===== src/rtl/cpu_pkg.sv =====
// Shared CPU definitions: microcode bit indices, ALU/compare/pre-ALU select enums
// and RV32I opcode constants.
package cpu_pkg;

  localparam int unsigned MC_CHECK_RS1         = 0;
  localparam int unsigned MC_CHECK_RS2         = 1;
  localparam int unsigned MC_A_SEL             = 2;   // 2 bits
  localparam int unsigned MC_B_SEL             = 4;   // 2 bits
  localparam int unsigned MC_A_TO_ALU          = 6;
  localparam int unsigned MC_B_TO_ALU          = 7;
  localparam int unsigned MC_MEM_WE            = 11;
  localparam int unsigned MC_ALU_TO_MEM_ADDR   = 12;
  localparam int unsigned MC_REG_B_TO_MEM_DATA = 13;
  localparam int unsigned MC_JUMP_IF_BRANCH    = 14;
  localparam int unsigned MC_MEM_IN_USE        = 15;
  localparam int unsigned MC_REG_WE            = 16;
  localparam int unsigned MC_UP_TO_RD          = 17;
  localparam int unsigned MC_ALU_TO_RD         = 18;
  localparam int unsigned MC_RET_TO_RD         = 19;
  localparam int unsigned MC_MEM_TO_RD         = 20;
  localparam int unsigned MC_TRUNC_UBYTE       = 21;
  localparam int unsigned MC_TRUNC_UHALF       = 22;
  localparam int unsigned MC_TRUNC_SBYTE       = 23;
  localparam int unsigned MC_TRUNC_SHALF       = 24;
  localparam int unsigned MC_ST_BYTE           = MC_TRUNC_UBYTE;
  localparam int unsigned MC_ST_HALF           = MC_TRUNC_UHALF;
  localparam int unsigned MC_ALU_OP            = 25;  // 4 bits
  localparam int unsigned MC_CMP_OP            = 29;  // 3 bits

  typedef enum logic [3:0] {
    ALU_ADD, ALU_SUB, ALU_SLL, ALU_SLT, ALU_SLTU,
    ALU_XOR, ALU_SRL, ALU_SRA, ALU_OR, ALU_AND
  } alu_op_e;

  typedef enum logic [2:0] {
    CMP_NULL, CMP_EQ, CMP_NE, CMP_LT, CMP_GE, CMP_LTU, CMP_GEU, CMP_TRUE
  } cmp_ops_e;

  typedef enum logic [1:0] {
    PRE_A_REG  = 2'b00,
    PRE_A_PC   = 2'b01,
    PRE_A_ZERO = 2'b10
  } pre_alu_a_e;

  typedef enum logic [1:0] {
    PRE_B_REG, PRE_B_IMM_I, PRE_B_IMM_S, PRE_B_IMM_BJ
  } pre_alu_b_e;

  localparam logic [6:0] OPC_LUI    = 7'b0110111;
  localparam logic [6:0] OPC_AUIPC  = 7'b0010111;
  localparam logic [6:0] OPC_JAL    = 7'b1101111;
  localparam logic [6:0] OPC_JALR   = 7'b1100111;
  localparam logic [6:0] OPC_BRANCH = 7'b1100011;
  localparam logic [6:0] OPC_LOAD   = 7'b0000011;
  localparam logic [6:0] OPC_STORE  = 7'b0100011;
  localparam logic [6:0] OPC_OP_IMM = 7'b0010011;
  localparam logic [6:0] OPC_OP     = 7'b0110011;
  localparam logic [6:0] OPC_FENCE  = 7'b0001111;
  localparam logic [6:0] OPC_SYSTEM = 7'b1110011;

endpackage


===== src/rtl/decode_rom.sv =====
// Combinational RV32I decode: instruction word -> microcode word plus illegal flag.
// FENCE/SYSTEM and illegal words yield an all-zero (bubble) microcode.
module decode_rom
  import cpu_pkg::*;
(
  input  logic [31:0] inst,
  output logic [31:0] microcode,
  output logic        illegal
);

  logic [6:0] opcode;
  logic [2:0] funct3;
  logic [6:0] funct7;
  logic       rd_zero;
  logic       unused_fields;

  assign opcode        = inst[6:0];
  assign funct3        = inst[14:12];
  assign funct7        = inst[31:25];
  assign rd_zero       = (inst[11:7] == 5'd0);
  assign unused_fields = ^inst[24:15];

  alu_op_e    alu;
  cmp_ops_e   cmp;
  pre_alu_a_e a_sel;
  pre_alu_b_e b_sel;

  function automatic alu_op_e base_alu(input logic [2:0] f3);
    case (f3)
      3'b000:  return ALU_ADD;
      3'b001:  return ALU_SLL;
      3'b010:  return ALU_SLT;
      3'b011:  return ALU_SLTU;
      3'b100:  return ALU_XOR;
      3'b101:  return ALU_SRL;
      3'b110:  return ALU_OR;
      default: return ALU_AND;
    endcase
  endfunction

  always_comb begin
    microcode = '0;
    illegal   = 1'b0;
    alu       = ALU_ADD;
    cmp       = CMP_NULL;
    a_sel     = PRE_A_REG;
    b_sel     = PRE_B_REG;
    case (opcode)
      OPC_LUI: begin
        microcode[MC_REG_WE]   = 1'b1;
        microcode[MC_UP_TO_RD] = 1'b1;
      end
      OPC_AUIPC: begin
        a_sel                  = PRE_A_PC;
        microcode[MC_A_TO_ALU] = 1'b1;
        microcode[MC_REG_WE]   = 1'b1;
        microcode[MC_UP_TO_RD] = 1'b1;
      end
      OPC_JAL, OPC_JALR: begin
        if (opcode == OPC_JAL) begin
          a_sel = PRE_A_PC;
          b_sel = PRE_B_IMM_BJ;
        end else begin
          b_sel                   = PRE_B_IMM_I;
          microcode[MC_CHECK_RS1] = 1'b1;
          illegal                 = (funct3 != 3'b000);
        end
        cmp                          = CMP_TRUE;
        microcode[MC_A_TO_ALU]       = 1'b1;
        microcode[MC_B_TO_ALU]       = 1'b1;
        microcode[MC_JUMP_IF_BRANCH] = 1'b1;
        microcode[MC_REG_WE]         = 1'b1;
        microcode[MC_RET_TO_RD]      = 1'b1;
      end
      OPC_BRANCH: begin
        a_sel                        = PRE_A_PC;
        b_sel                        = PRE_B_IMM_BJ;
        microcode[MC_CHECK_RS1]      = 1'b1;
        microcode[MC_CHECK_RS2]      = 1'b1;
        microcode[MC_A_TO_ALU]       = 1'b1;
        microcode[MC_B_TO_ALU]       = 1'b1;
        microcode[MC_JUMP_IF_BRANCH] = 1'b1;
        case (funct3)
          3'b000:  cmp = CMP_EQ;
          3'b001:  cmp = CMP_NE;
          3'b100:  cmp = CMP_LT;
          3'b101:  cmp = CMP_GE;
          3'b110:  cmp = CMP_LTU;
          3'b111:  cmp = CMP_GEU;
          default: illegal = 1'b1;
        endcase
      end
      OPC_LOAD: begin
        b_sel                         = PRE_B_IMM_I;
        microcode[MC_CHECK_RS1]       = 1'b1;
        microcode[MC_A_TO_ALU]        = 1'b1;
        microcode[MC_B_TO_ALU]        = 1'b1;
        microcode[MC_ALU_TO_MEM_ADDR] = 1'b1;
        microcode[MC_MEM_IN_USE]      = 1'b1;
        microcode[MC_REG_WE]          = 1'b1;
        microcode[MC_MEM_TO_RD]       = 1'b1;
        case (funct3)
          3'b000:  microcode[MC_TRUNC_SBYTE] = 1'b1;
          3'b001:  microcode[MC_TRUNC_SHALF] = 1'b1;
          3'b010:  ;
          3'b100:  microcode[MC_TRUNC_UBYTE] = 1'b1;
          3'b101:  microcode[MC_TRUNC_UHALF] = 1'b1;
          default: illegal = 1'b1;
        endcase
      end
      OPC_STORE: begin
        b_sel                           = PRE_B_IMM_S;
        microcode[MC_CHECK_RS1]         = 1'b1;
        microcode[MC_CHECK_RS2]         = 1'b1;
        microcode[MC_A_TO_ALU]          = 1'b1;
        microcode[MC_B_TO_ALU]          = 1'b1;
        microcode[MC_MEM_WE]            = 1'b1;
        microcode[MC_ALU_TO_MEM_ADDR]   = 1'b1;
        microcode[MC_REG_B_TO_MEM_DATA] = 1'b1;
        microcode[MC_MEM_IN_USE]        = 1'b1;
        case (funct3)
          3'b000:  microcode[MC_ST_BYTE] = 1'b1;
          3'b001:  microcode[MC_ST_HALF] = 1'b1;
          3'b010:  ;
          default: illegal = 1'b1;
        endcase
      end
      OPC_OP_IMM: begin
        b_sel                   = PRE_B_IMM_I;
        alu                     = base_alu(funct3);
        microcode[MC_CHECK_RS1] = 1'b1;
        microcode[MC_A_TO_ALU]  = 1'b1;
        microcode[MC_B_TO_ALU]  = 1'b1;
        microcode[MC_REG_WE]    = 1'b1;
        microcode[MC_ALU_TO_RD] = 1'b1;
        // Only shift-immediates constrain funct7; elsewhere it is immediate data.
        if (funct3 == 3'b001 && funct7 != 7'h00) illegal = 1'b1;
        if (funct3 == 3'b101) begin
          if (funct7 == 7'h20)      alu     = ALU_SRA;
          else if (funct7 != 7'h00) illegal = 1'b1;
        end
      end
      OPC_OP: begin
        microcode[MC_CHECK_RS1] = 1'b1;
        microcode[MC_CHECK_RS2] = 1'b1;
        microcode[MC_A_TO_ALU]  = 1'b1;
        microcode[MC_B_TO_ALU]  = 1'b1;
        microcode[MC_REG_WE]    = 1'b1;
        microcode[MC_ALU_TO_RD] = 1'b1;
        case (funct7)
          7'h00: alu = base_alu(funct3);
          7'h20: begin
            if (funct3 == 3'b000)      alu     = ALU_SUB;
            else if (funct3 == 3'b101) alu     = ALU_SRA;
            else                       illegal = 1'b1;
          end
          default: illegal = 1'b1;
        endcase
      end
      OPC_FENCE, OPC_SYSTEM: ;
      default: illegal = 1'b1;
    endcase

    microcode[MC_A_SEL +: 2]  = a_sel;
    microcode[MC_B_SEL +: 2]  = b_sel;
    microcode[MC_ALU_OP +: 4] = alu;
    microcode[MC_CMP_OP +: 3] = cmp;
    if (rd_zero) microcode[MC_REG_WE] = 1'b0;
    if (illegal) microcode = '0;
  end

endmodule


===== src/rtl/inst_decoder.sv =====
// Decode stage si -> s0: post-reset fill bubbles, block bubbles, decoded-word counter.
// `INST_DECODER_ILLEGAL_TRAP_EN: illegal words set a sticky flag and halt the stage.
module inst_decoder
  import cpu_pkg::*;
#(
  parameter int unsigned FILL_CYCLES = 2,
  parameter int unsigned COUNT_W     = 32
) (
  input  logic               clk,
  input  logic               rst_n,
  input  logic [31:0]        inst_si,
  input  logic               block_inst,
  output logic [31:0]        microcode_s0,
  output logic [24:0]        instruction_data_s0,
  output logic               illegal_inst,
  output logic [COUNT_W-1:0] decode_count
);

  typedef enum logic [1:0] {S_FILL, S_RUN, S_HALT} state_e;

  localparam int unsigned      FC_W      = (FILL_CYCLES > 1) ? $clog2(FILL_CYCLES) : 1;
  localparam logic [FC_W-1:0]  FILL_INIT = FC_W'(FILL_CYCLES - 1);

  state_e          state_q, state_d;
  logic [FC_W-1:0] fill_q, fill_d;
  logic [31:0]     rom_mc;
  logic            rom_illegal;
  logic [31:0]     mc_d;
  logic            count_en;
`ifdef INST_DECODER_ILLEGAL_TRAP_EN
  logic            trap;
  logic            illegal_q;
`endif

  decode_rom u_decode_rom (
    .inst      (inst_si),
    .microcode (rom_mc),
    .illegal   (rom_illegal)
  );

  always_ff @(posedge clk or negedge rst_n) begin
    if (!rst_n) begin
      state_q <= S_FILL;
      fill_q  <= FILL_INIT;
    end else begin
      state_q <= state_d;
      fill_q  <= fill_d;
    end
  end

  always_comb begin
    state_d  = state_q;
    fill_d   = fill_q;
    mc_d     = '0;
    count_en = 1'b0;
`ifdef INST_DECODER_ILLEGAL_TRAP_EN
    trap     = 1'b0;
`endif
    case (state_q)
      S_FILL: begin
        if (fill_q == '0) state_d = S_RUN;
        else              fill_d  = fill_q - FC_W'(1);
      end
      S_RUN: begin
        // Block has priority: a blocked illegal word will be replayed later.
        if (!block_inst) begin
          if (rom_illegal) begin
`ifdef INST_DECODER_ILLEGAL_TRAP_EN
            trap    = 1'b1;
            state_d = S_HALT;
`endif
          end else begin
            mc_d     = rom_mc;
            count_en = |rom_mc;
          end
        end
      end
      S_HALT: ;
      default: state_d = S_FILL;
    endcase
  end

  always_ff @(posedge clk or negedge rst_n) begin
    if (!rst_n) begin
      microcode_s0        <= '0;
      instruction_data_s0 <= '0;
      decode_count        <= '0;
    end else begin
      microcode_s0        <= mc_d;
      instruction_data_s0 <= inst_si[31:7];
      if (count_en) decode_count <= decode_count + COUNT_W'(1);
    end
  end

`ifdef INST_DECODER_ILLEGAL_TRAP_EN
  always_ff @(posedge clk or negedge rst_n) begin
    if (!rst_n)    illegal_q <= 1'b0;
    else if (trap) illegal_q <= 1'b1;
  end
  assign illegal_inst = illegal_q;
`else
  assign illegal_inst = 1'b0;
`endif

endmodule


===== config.mk =====
export PLATFORM = ihp-sg13g2
export DESIGN_NAME = inst_decoder
export DESIGN_NICKNAME = d
export VERILOG_FILES = /design/src/rtl/cpu_pkg.sv /design/src/rtl/decode_rom.sv /design/src/rtl/inst_decoder.sv
export SDC_FILE = /design/constraint.sdc
export NUM_CORES = 1
export LEC_CHECK = 0
export BUFFER_PORTS_ARGS = -buffer_cell sg13g2_buf_4
export CAP_MARGIN = 20
export CORE_ASPECT_RATIO = 0.9
export CORE_MARGIN = 25
export CORE_UTILIZATION = 49
export DETAILED_ROUTE_END_ITERATION = 10
export PLACE_DENSITY = 0.8
export SYNTH_ARGS = -nofsm -noshare
export SYNTH_HDL_FRONTEND = slang
export SYNTH_SLANG_ARGS = --single-unit

===== constraint.sdc =====
create_clock -name clk -period 3 [get_ports clk]
set_clock_uncertainty 0.2 [all_clocks]
set_input_delay 0 -clock clk [delete_from_list [all_inputs] [get_ports clk]]
set_output_delay 0 -clock clk [all_outputs]
set_load 0.02 [all_outputs]

==> results of run 1 <==
[cells by family (layout without fill, tap and decap cells)]
family | count (synthesis) | after routing | synth area share [%]
buf+inv | 42 | 263 | 6.86
simple gates | 161 | 161 | 22.6
other cells | 1 | 5 | 0.103
xor+xnor | 34 | 34 | 7.01
compound gates | 30 | 30 | 4.25
flops | 85 | 85 | 59.2
[final timing paths]
path | from | endpoint | depth (start not counted) | slack (ps)
setup / recovery | inst_si[6] | microcode_s0[16] | 11 | 580
hold / removal | rst_n | instruction_data_s0[18] | 2 | 60
setup reg to reg | state_q[0] | microcode_s0[16] | 6 | 1180
hold reg to reg | fill_q | fill_q | 1 | 90
max in group asynchronous | rst_n | decode_count[15] | 5 | 1850
min in group clk | fill_q | fill_q | 1 | 90
[power groups by stage]
stage | Sequential, mW | Combinational [mW] | Clock [mW]
CTS | 1.58 | 0.255 | 0.718
detailed placement | 1.60 | 0.205 | 0
floorplan | 1.62 | 0.0677 | 0
global placement | 1.60 | 0.202 | 0
global route | 1.58 | 0.276 | 0.778
finish | 1.58 | 0.256 | 0.714
[sequential cells by signal, summed over array words and instances (netlist names)]
name	cells
state_q	1
instruction_data_s0	25
decode_count	32
microcode_s0	26
fill_q	1
[layer usage]
metal   vias up  share of wire, %
Metal4        2               2.5
Metal5        -             0.090
Metal3       83                43
Metal1     1713                 -
Metal2     1553                54
[placed cells by master (no fill, tap or decap), types with 2 or more instances in the layout]
cell             n
a22oi_1          4
nor4_1          25
nand2b_1         7
nor3_2           3
o21ai_1         10
a21o_1           4
nand2_1         24
or4_1            3
dlygate4sd3_1   67
tielo            5
and4_1           2
nor2b_1          8
and2_1           4
inv_1           27
or2_1            4
a21oi_1         11
nor2_1          29
nor3_1          17
nor4_2           7
nand3_1         13
xor2_1          27
buf_8           16
nand4_1          8
buf_1           33
xnor2_1          7
buf_4          120
dfrbpq_1        85
[metrics by stage]
stage               power, mW  setup slack, ps
detailed placement       1.80              981
global route             2.64              415
CTS                      2.55              588
floorplan                1.69             1440
global placement         1.80              998
finish                   2.55              579
[layout make-up]
cell class | instances | area, µm² | area share [%]
clock buffer | 17 | 392 | 3.85
timing repair buffer | 219 | 3060 | 30.1
inverter | 16 | 87.1 | 0.855
sequential | 85 | 4160 | 40.9
multi-input combinational | 225 | 2380 | 23.4
tie | 5 | 36.3 | 0.356
clock inverter | 11 | 59.9 | 0.588
==> flow_summary.json, run 1 <==
{
  "status": "finished, violations left",
  "violations": "max-fanout violations",
  "cts_tree": "built",
  "worstSetupStartpointType": "primary input",
  "path_buf_inv": 5,
  "cts_sinks": 85,
  "power_switching_mw": 0.440,
  "fin_cells": 578,
  "power_frac_comb_pct": 10.0,
  "metal4_length_um": 420,
  "power.internal_mw": 2.11,
  "numPlacedInstances": 483,
  "yosys_warnings": 1,
  "cp.arrival_ps": 2430,
  "ctsLongestPathBuffers": 2,
  "cp_slowest_cell": "dlygate4sd3_1",
  "synth_area_leaders": "dfrbpq_1, xor2_1, nor4_1, nor2_1, nand2_1",
  "post-route-min-period_ps": 2420,
  "grtUsagemetal3_pct": 11.8,
  "postCtsHoldBufs": 67,
  "grt_pass1_vias": 3561,
  "postCtsSetupBuffers": 0,
  "cts.root.buffer_cell": "buf_4",
  "die_w_um": 176,
  "worstMarginPinSlew_ps": 316,
  "fin_crit_sh_pct": 80.7,
  "tap_cells": 0,
  "path_cells": "dlygate4sd3_1, buf_4, nor2_1, dlygate4sd3_1, nand4_1, nor4_1, a21o_1, or3_2, buf_1, a221oi_1, dlygate4sd3_1",
  "wirelength_metal2_mm": 9.05,
  "yosysTopAreaCellShare_pct": 59.2,
  "metal4_usage_pct": 0,
  "grt-ovfl-total": 0,
  "synth-seq-cells": 85,
  "final_util_pct": 73.9,
  "use_metal2_pct": 20.9,
  "ir_worst_vdd_v": 0.00414,
  "gp_congestion": 0.572,
  "hold_viol": 0,
  "via_per_inst": 5.80,
  "synthFlopType": "dfrbpq_1",
  "route.detailed.drc": 0,
  "die_h_um": 164,
  "die_area_mm2": 0.0289,
  "cts-buffers-inserted": 17,
  "drv_fanout": 1,
  "fin_hold_ws_ps": 61.4,
  "clkTransAtPathRegs_ps": 40,
  "grt_pass1_wl_mm": 25.5,
  "timing.fmax_mhz": 413,
  "synth_area_mm2": 0.00704,
  "critPathTopFamily": "buffers and inverters",
  "initial_core_util_pct": 51.1,
  "critPathKind": "in -> reg",
  "slew_violations": 0,
  "grt_busiest_layer": "Metal2",
  "p_clk_share_pct": 28.0,
  "clock_latency_ps": 330,
  "yosysMostFrequentCell": "dfrbpq_1",
  "power_density_mw_per_mm2": 251,
  "antenna_cells": 0,
  "drv_cap": 0,
  "metal3_length_mm": 7.14,
  "coreArea_mm2": 0.0138,
  "antenna_found_initial": 0,
  "postPlaceCellArea_mm2": 0.00864,
  "finalSetupViolations": 0,
  "rows": 29,
  "cts_max_level": 4,
  "synth_cell_types": 36,
  "synthCells": 353,
  "hold_path.class": "in -> async",
  "synth_top_cell_by_area": "dfrbpq_1",
  "final_cell_area_mm2": 0.0102,
  "rsz0062_at_grt": "false",
  "drt-initial-drc-count": 249,
  "grt_max_degree": 17,
  "cp_max_fo": 8,
  "p_sw_share_pct": 17.2,
  "drtAntennaViolNets": 0,
  "power.leakage_nw": 323,
  "setup-tns-final_ps": 0,
  "seq_area_frac_synth_pct": 59.2,
  "synth_area_per_cell_um2": 19.9,
  "power_frac_seq_pct": 62.0,
  "path_common_cell": "dlygate4sd3_1",
  "first_pass_iters": 4,
  "drive_above_1_share_pct": 26.0,
  "fin_nets": 604,
  "grtUsageTotal_pct": 7.90,
  "slowest_delay_ps": 450,
  "crit_path_end_kind": "register",
  "required_ps": 3010,
  "vias": 3351,
  "wire_per_inst_um": 28.8,
  "dp_hpwl_mm": 12.0,
  "boundaryPins": 125,
  "post_cts_resized": 0,
  "synth_common_cells": "dfrbpq_1, nor2_1, xor2_1",
  "portBuffers": 119,
  "wirelength_mm": 16.6,
  "slew_headroom_pct": 87.4,
  "nFillCells": 555,
  "syn2layout_area_growth_pct": 44.7
}
(Power assumes the default switching activity.)
==> run 2, diff against run 1 <==
==> constraint.sdc (replaced) <==
create_clock -name clk -period 2.35 [get_ports clk]
set_clock_uncertainty 0.2 [all_clocks]
set_input_delay 0 -clock clk [delete_from_list [all_inputs] [get_ports clk]]
set_output_delay 0 -clock clk [all_outputs]
set_load 0.02 [all_outputs]
==> run 2 against run 1 <==
The flow still finishes with violations (max-fanout violations). Clock power is 27% higher. Sequential share of layout area shrank 0.32 points. First-iteration DRC count fell by 4.0%. Power rose by 28%. Utilization is 0.58 points higher. Combinational power grew 30%. Setup slack worse by 450 ps. Routed wire length increased by 2.2%. Sequential power up 28%. Clock-buffer cell count is the same. Global-route usage up 0.19 points. Critical endpoint unchanged. Largest cell class unchanged. Largest power group unchanged.
==> flow_summary.json, run 2 (synthesized netlist as in run 1, its figures left out) <==
{
  "status": "finished, violations left",
  "violations": "max-fanout violations",
  "grt_pass1_wl_mm": 25.9,
  "ctsLongestPathBuffers": 2,
  "gp_congestion": 0.580,
  "slew_headroom_pct": 87.2,
  "antenna_found_initial": 0,
  "vias": 3391,
  "antenna_cells": 0,
  "finalWorstSetupSlack_ps": 132,
  "postPlaceCellArea_mm2": 0.00865,
  "hold_viol": 0,
  "portBuffers": 119,
  "wire_per_inst_um": 29.2,
  "post-route-min-period_ps": 2220,
  "drv_cap": 0,
  "cp.arrival_ps": 2230,
  "wirelength_mm": 17.0,
  "path_cells": "dlygate4sd3_1, buf_4, nor2_1, dlygate4sd3_1, nand4_1, nor4_1, a21o_2, or3_2, buf_2, a221oi_1, dlygate4sd3_1",
  "multi_input_area_mm2": 0.00239,
  "drtAntennaViolNets": 0,
  "finalSetupViolations": 0,
  "power.leakage_nw": 322,
  "tap_cells": 0,
  "p_total_mw": 3.26,
  "cp_slowest_cell": "dlygate4sd3_1",
  "final_util_pct": 74.5,
  "cts-buffers-inserted": 17,
  "final_cell_area_mm2": 0.0103,
  "cts_tree": "built",
  "syn2layout_area_growth_pct": 45.8,
  "boundaryPins": 125,
  "seqCellArea_mm2": 0.00416,
  "power_density_mw_per_mm2": 318,
  "die_w_um": 176,
  "slowest_delay_ps": 440,
  "cts_max_level": 4,
  "grt_max_degree": 17,
  "worstSetupStartpointType": "primary input",
  "cp_max_fo": 8,
  "drive_above_1_share_pct": 26.4,
  "setup-tns-final_ps": 0,
  "metal4_length_um": 452,
  "cts.root.buffer_cell": "buf_4",
  "fin_hold_ws_ps": 51.1,
  "critPathTopFamily": "buffers and inverters",
  "hold_path.class": "in -> async",
  "rows": 29,
  "grtUsageTotal_pct": 8.10,
  "metal3_length_mm": 7.04,
  "rsz0062_at_grt": "false",
  "path_buf_inv": 5,
  "dp_hpwl_mm": 12.0,
  "fin_nets": 609,
  "first_pass_iters": 4,
  "timing.fmax_mhz": 451,
  "worstMarginPinSlew_ps": 321,
  "fin_cells": 583,
  "drt-initial-drc-count": 239,
  "route.detailed.drc": 0,
  "coreArea_mm2": 0.0138,
  "crit_path_end_kind": "register",
  "mostFrequentLayoutCells": "buf_4, dfrbpq_1, dlygate4sd3_1, buf_1, nor2_1",
  "fin_crit_sh_pct": 94.4,
  "top_register": "decode_count",
  "drv_fanout": 1,
  "clkTransAtPathRegs_ps": 30,
  "cts_sinks": 85,
  "reg_top3": "decode_count: 32 flops, microcode_s0: 26 flops, instruction_data_s0: 25 flops",
  "nFillCells": 540,
  "ir_worst_vdd_v": 0.00414,
  "die_area_mm2": 0.0289,
  "path_common_cell": "dlygate4sd3_1",
  "grt_pass1_vias": 3541,
  "grt-ovfl-total": 0,
  "layout_commonest_cell": "buf_4",
  "required_ps": 2370,
  "die_h_um": 164,
  "via_per_inst": 5.82,
  "numPlacedInstances": 484,
  "pre_cts_slack_ps": 515,
  "slew_violations": 0,
  "clock_latency_ps": 330,
  "wirelength_metal2_mm": 9.51,
  "largest_reg_flops": 32,
  "critPathKind": "in -> reg",
  "initial_core_util_pct": 51.1
}
run 2: cell count changes in the layout (fill, tap and decap cells not counted):
| cell | before | now |
|---|---|---|
| dlygate4sd3_1 | 67 | 71 |
| a21o_2 | 0 | 1 |
| buf_2 | 0 | 3 |
| a21o_1 | 4 | 3 |
| buf_1 | 33 | 31 |
run 2: what timing repair did:
item | 4_1_cts | 5_1_grt
setup endpoints to repair | 0 | 1
setup buffers | 0 | 0
hold buffers | 71 | 0
gates resized for setup | 0 | 2
hold endpoints to repair | 67 | 0
run 2: routing by layer:
metal   GRT usage [%]  vias up  part of all wire (%)
Metal3           11.5       99                    41
Metal4              0        0                   2.7
Metal2           22.1     1567                    56
Metal1              -     1725                     -
Metal5              0        -                     0
run 2: worst reg2reg max path, stage delays in order (launching register included):
cell and delay [ps]:
dfrbpq_1 210, nor2b_1 230, nand2_1 170, or3_2 260, buf_2 140, a221oi_1 90, dlygate4sd3_1 400
run 2: worst paths after layout:
kind | start | end | slack [ps] | cells after the start
max in group asynchronous | rst_n | microcode_s0[26] | 1180 | 5
min in group clk | fill_q | fill_q | 80 | 1
worst min register to register | fill_q | fill_q | 80 | 1
worst max register to register | state_q[0] | microcode_s0[16] | 530 | 6
worst min-delay path | rst_n | instruction_data_s0[18] | 50 | 2
worst max-delay path | inst_si[6] | microcode_s0[16] | 130 | 11
run 2: layout make-up:
class	instances	area share (%)
tie cells	5	0.354
clock inverters	11	0.583
multi-input cells	225	23.2
clock buffers	17	3.82
flip-flops and latches	85	40.6
repair buffers	224	30.6
inverters	16	0.849
run 2: power breakdown:
group | internal (mW) | total, mW | switching, mW
Combinational | 0.176 | 0.332 | 0.156
Sequential | 1.99 | 2.02 | 0.0247
Clock | 0.527 | 0.910 | 0.382
==> run 3, diff against run 2 <==
--- a/config.mk
+++ b/config.mk
@@ -7,11 +7,13 @@
 export LEC_CHECK = 0
 export BUFFER_PORTS_ARGS = -buffer_cell sg13g2_buf_4
 export CAP_MARGIN = 20
+export CELL_PAD_IN_SITES_DETAIL_PLACEMENT = 0
+export CELL_PAD_IN_SITES_GLOBAL_PLACEMENT = 1
 export CORE_ASPECT_RATIO = 0.9
 export CORE_MARGIN = 25
-export CORE_UTILIZATION = 49
+export CORE_UTILIZATION = 42
 export DETAILED_ROUTE_END_ITERATION = 10
-export PLACE_DENSITY = 0.8
+export PLACE_DENSITY = 0.85
 export SYNTH_ARGS = -nofsm -noshare
 export SYNTH_HDL_FRONTEND = slang
 export SYNTH_SLANG_ARGS = --single-unit
==> run 3 against run 2 <==
The flow still finishes with violations (max-fanout violations). Clock-buffer cell count stayed put. Die area is 12% higher. Non-clock buffer count is 11 higher. Sequential power hardly changed. Register-to-register slack better by 20 ps. Global-route usage is 1.1 points lower. Cell area is 1.4% higher. Via count is 0.53% higher. First-iteration DRC count is 27% lower. Combinational power is 2% higher. Critical path type unchanged.
==> flow_summary.json, run 3 (synthesized netlist as in run 1, its figures left out) <==
{
  "status": "finished, violations left",
  "violations": "max-fanout violations",
  "wirelength_mm": 16.4,
  "clkTransAtPathRegs_ps": 30,
  "cts-buffers-inserted": 17,
  "drtAntennaViolNets": 0,
  "layout_commonest_cell": "buf_4",
  "clock_latency_ps": 330,
  "slew_headroom_pct": 87.4,
  "power_density_mw_per_mm2": 313,
  "mostFrequentLayoutCells": "buf_4, dfrbpq_1, dlygate4sd3_1, buf_1, nor2_1",
  "antenna_found_initial": 0,
  "top_register": "decode_count",
  "rr_endpoint": "microcode_s0[16]",
  "required_ps": 2360,
  "tap_cells": 0,
  "initial_core_util_pct": 42.8,
  "wire_per_inst_um": 27.5,
  "fin_crit_sh_pct": 94.8,
  "portBuffers": 119,
  "setup-tns-final_ps": 0,
  "grt-ovfl-total": 0,
  "hold_path.class": "in -> async",
  "cts_tree": "built",
  "die_w_um": 186,
  "slew_violations": 0,
  "largest_reg_flops": 32,
  "grt_pass1_vias": 3687,
  "critPathKind": "in -> reg",
  "coreArea_mm2": 0.0164,
  "route.detailed.drc": 0,
  "reg2reg_from": "state_q[0]",
  "cts_sinks": 85,
  "drv_cap": 0,
  "fin_nets": 620,
  "syn2layout_area_growth_pct": 47.9,
  "antenna_cells": 0,
  "via_per_inst": 5.74,
  "reg2reg_setup_slack_ps": 550,
  "fin_cells": 594,
  "worstSetupStartpointType": "primary input",
  "die_area_mm2": 0.0322,
  "drv_fanout": 1,
  "boundaryPins": 125,
  "grtUsageTotal_pct": 6.99,
  "cts_max_level": 4,
  "drive_above_1_share_pct": 26.1,
  "cp_max_fo": 8,
  "ir_worst_vdd_v": 0.00321,
  "cp.arrival_ps": 2240,
  "hold_viol": 0,
  "power.leakage_nw": 473,
  "rows": 32,
  "drt-initial-drc-count": 174,
  "die_h_um": 173,
  "grt_pass1_wl_mm": 25.5,
  "finalSetupViolations": 0,
  "numPlacedInstances": 486,
  "p_total_mw": 3.25,
  "ctsLongestPathBuffers": 2,
  "gp_congestion": 0.531,
  "rr_worst_depth": 6,
  "post-route-min-period_ps": 2230,
  "vias": 3409,
  "dp_hpwl_mm": 12.1,
  "timing.fmax_mhz": 449,
  "cts.root.buffer_cell": "buf_4",
  "crit_path_end_kind": "register",
  "worstMarginPinSlew_ps": 317,
  "reg_top3": "decode_count: 32 flops, microcode_s0: 26 flops, instruction_data_s0: 25 flops",
  "first_pass_iters": 4,
  "rsz0062_at_grt": "false",
  "grt_max_degree": 17
}
[run 3: changes by cell type in the layout (fill, tap and decap cells not counted)]
cell / change
nor2b_2: +1
nor2b_1: -1
dlygate4sd3_1: +7
buf_1: +4
[run 3: timing repair]
action / in CTS / in global routing
setup buffers: 0 / 2
endpoints found under the hold margin: 78 / 0
setup endpoints to repair: 0 / 8
resized for setup: 0 / 4
hold buffers: 78 / 0
[run 3: how the worst max path moves through the flow]
stage	to	depth (start not counted)	start
after global placement	decode_count[12]	10	inst_si[12]
after detailed placement	decode_count[4]	10	inst_si[12]
after CTS	microcode_s0[16]	11	inst_si[6]
after global routing	microcode_s0[16]	11	inst_si[6]
after floorplan	decode_count[29]	6	decode_count[7]
final	microcode_s0[16]	11	inst_si[6]
[run 3: cell type report]
type	count	area (µm²)
Clock buffer	17	392
Clock inverter	11	59.9
Fill cell	786	6020
Inverter	16	87.1
Multi-Input combinational cell	225	2390
Sequential cell	85	4160
Tie cell	5	36.3
Timing Repair Buffer	235	3280
[run 3: report_power, final]
group | switching [mW] | internal, mW | total (mW)
clock network | 0.369 | 0.527 | 0.896
logic | 0.158 | 0.181 | 0.339
registers | 0.0247 | 1.99 | 2.02
total | 0.551 | 2.70 | 3.25
[run 3: per-layer routing]
| metal | track usage [%] | part of all wire (%) | vias up | routed length, µm |
|---|---|---|---|---|
| Metal1 | - | - | 1755 | - |
| Metal2 | 17.6 | 54 | 1566 | 8780 |
| Metal3 | 11.0 | 44 | 88 | 7210 |
| Metal4 | 0 | 2.2 | 0 | 358 |
| Metal5 | 0 | 0 | - | 0 |
[run 3: worst max-delay path, cell delays in order]
cell and delay (ps):
dlygate4sd3_1 370, buf_4 100, nor2_1 80, dlygate4sd3_1 450, nand4_1 180, nor4_1 180, a21o_2 150, or3_2 140
buf_2 130, a221oi_1 50, dlygate4sd3_1 400
[run 3: stage by stage]
step                hold WS, ps  util [%]  instance area [µm²]  setup slack (ps)
floorplan                  -168         -                 7070               790
global placement           -108      52.7                 8660               548
detailed placement         -108      52.7                 8660               475
CTS                        28.2      63.2                10400              13.0
global route               21.4      63.4                10400              23.5
finish                     36.5      63.4                10400               122
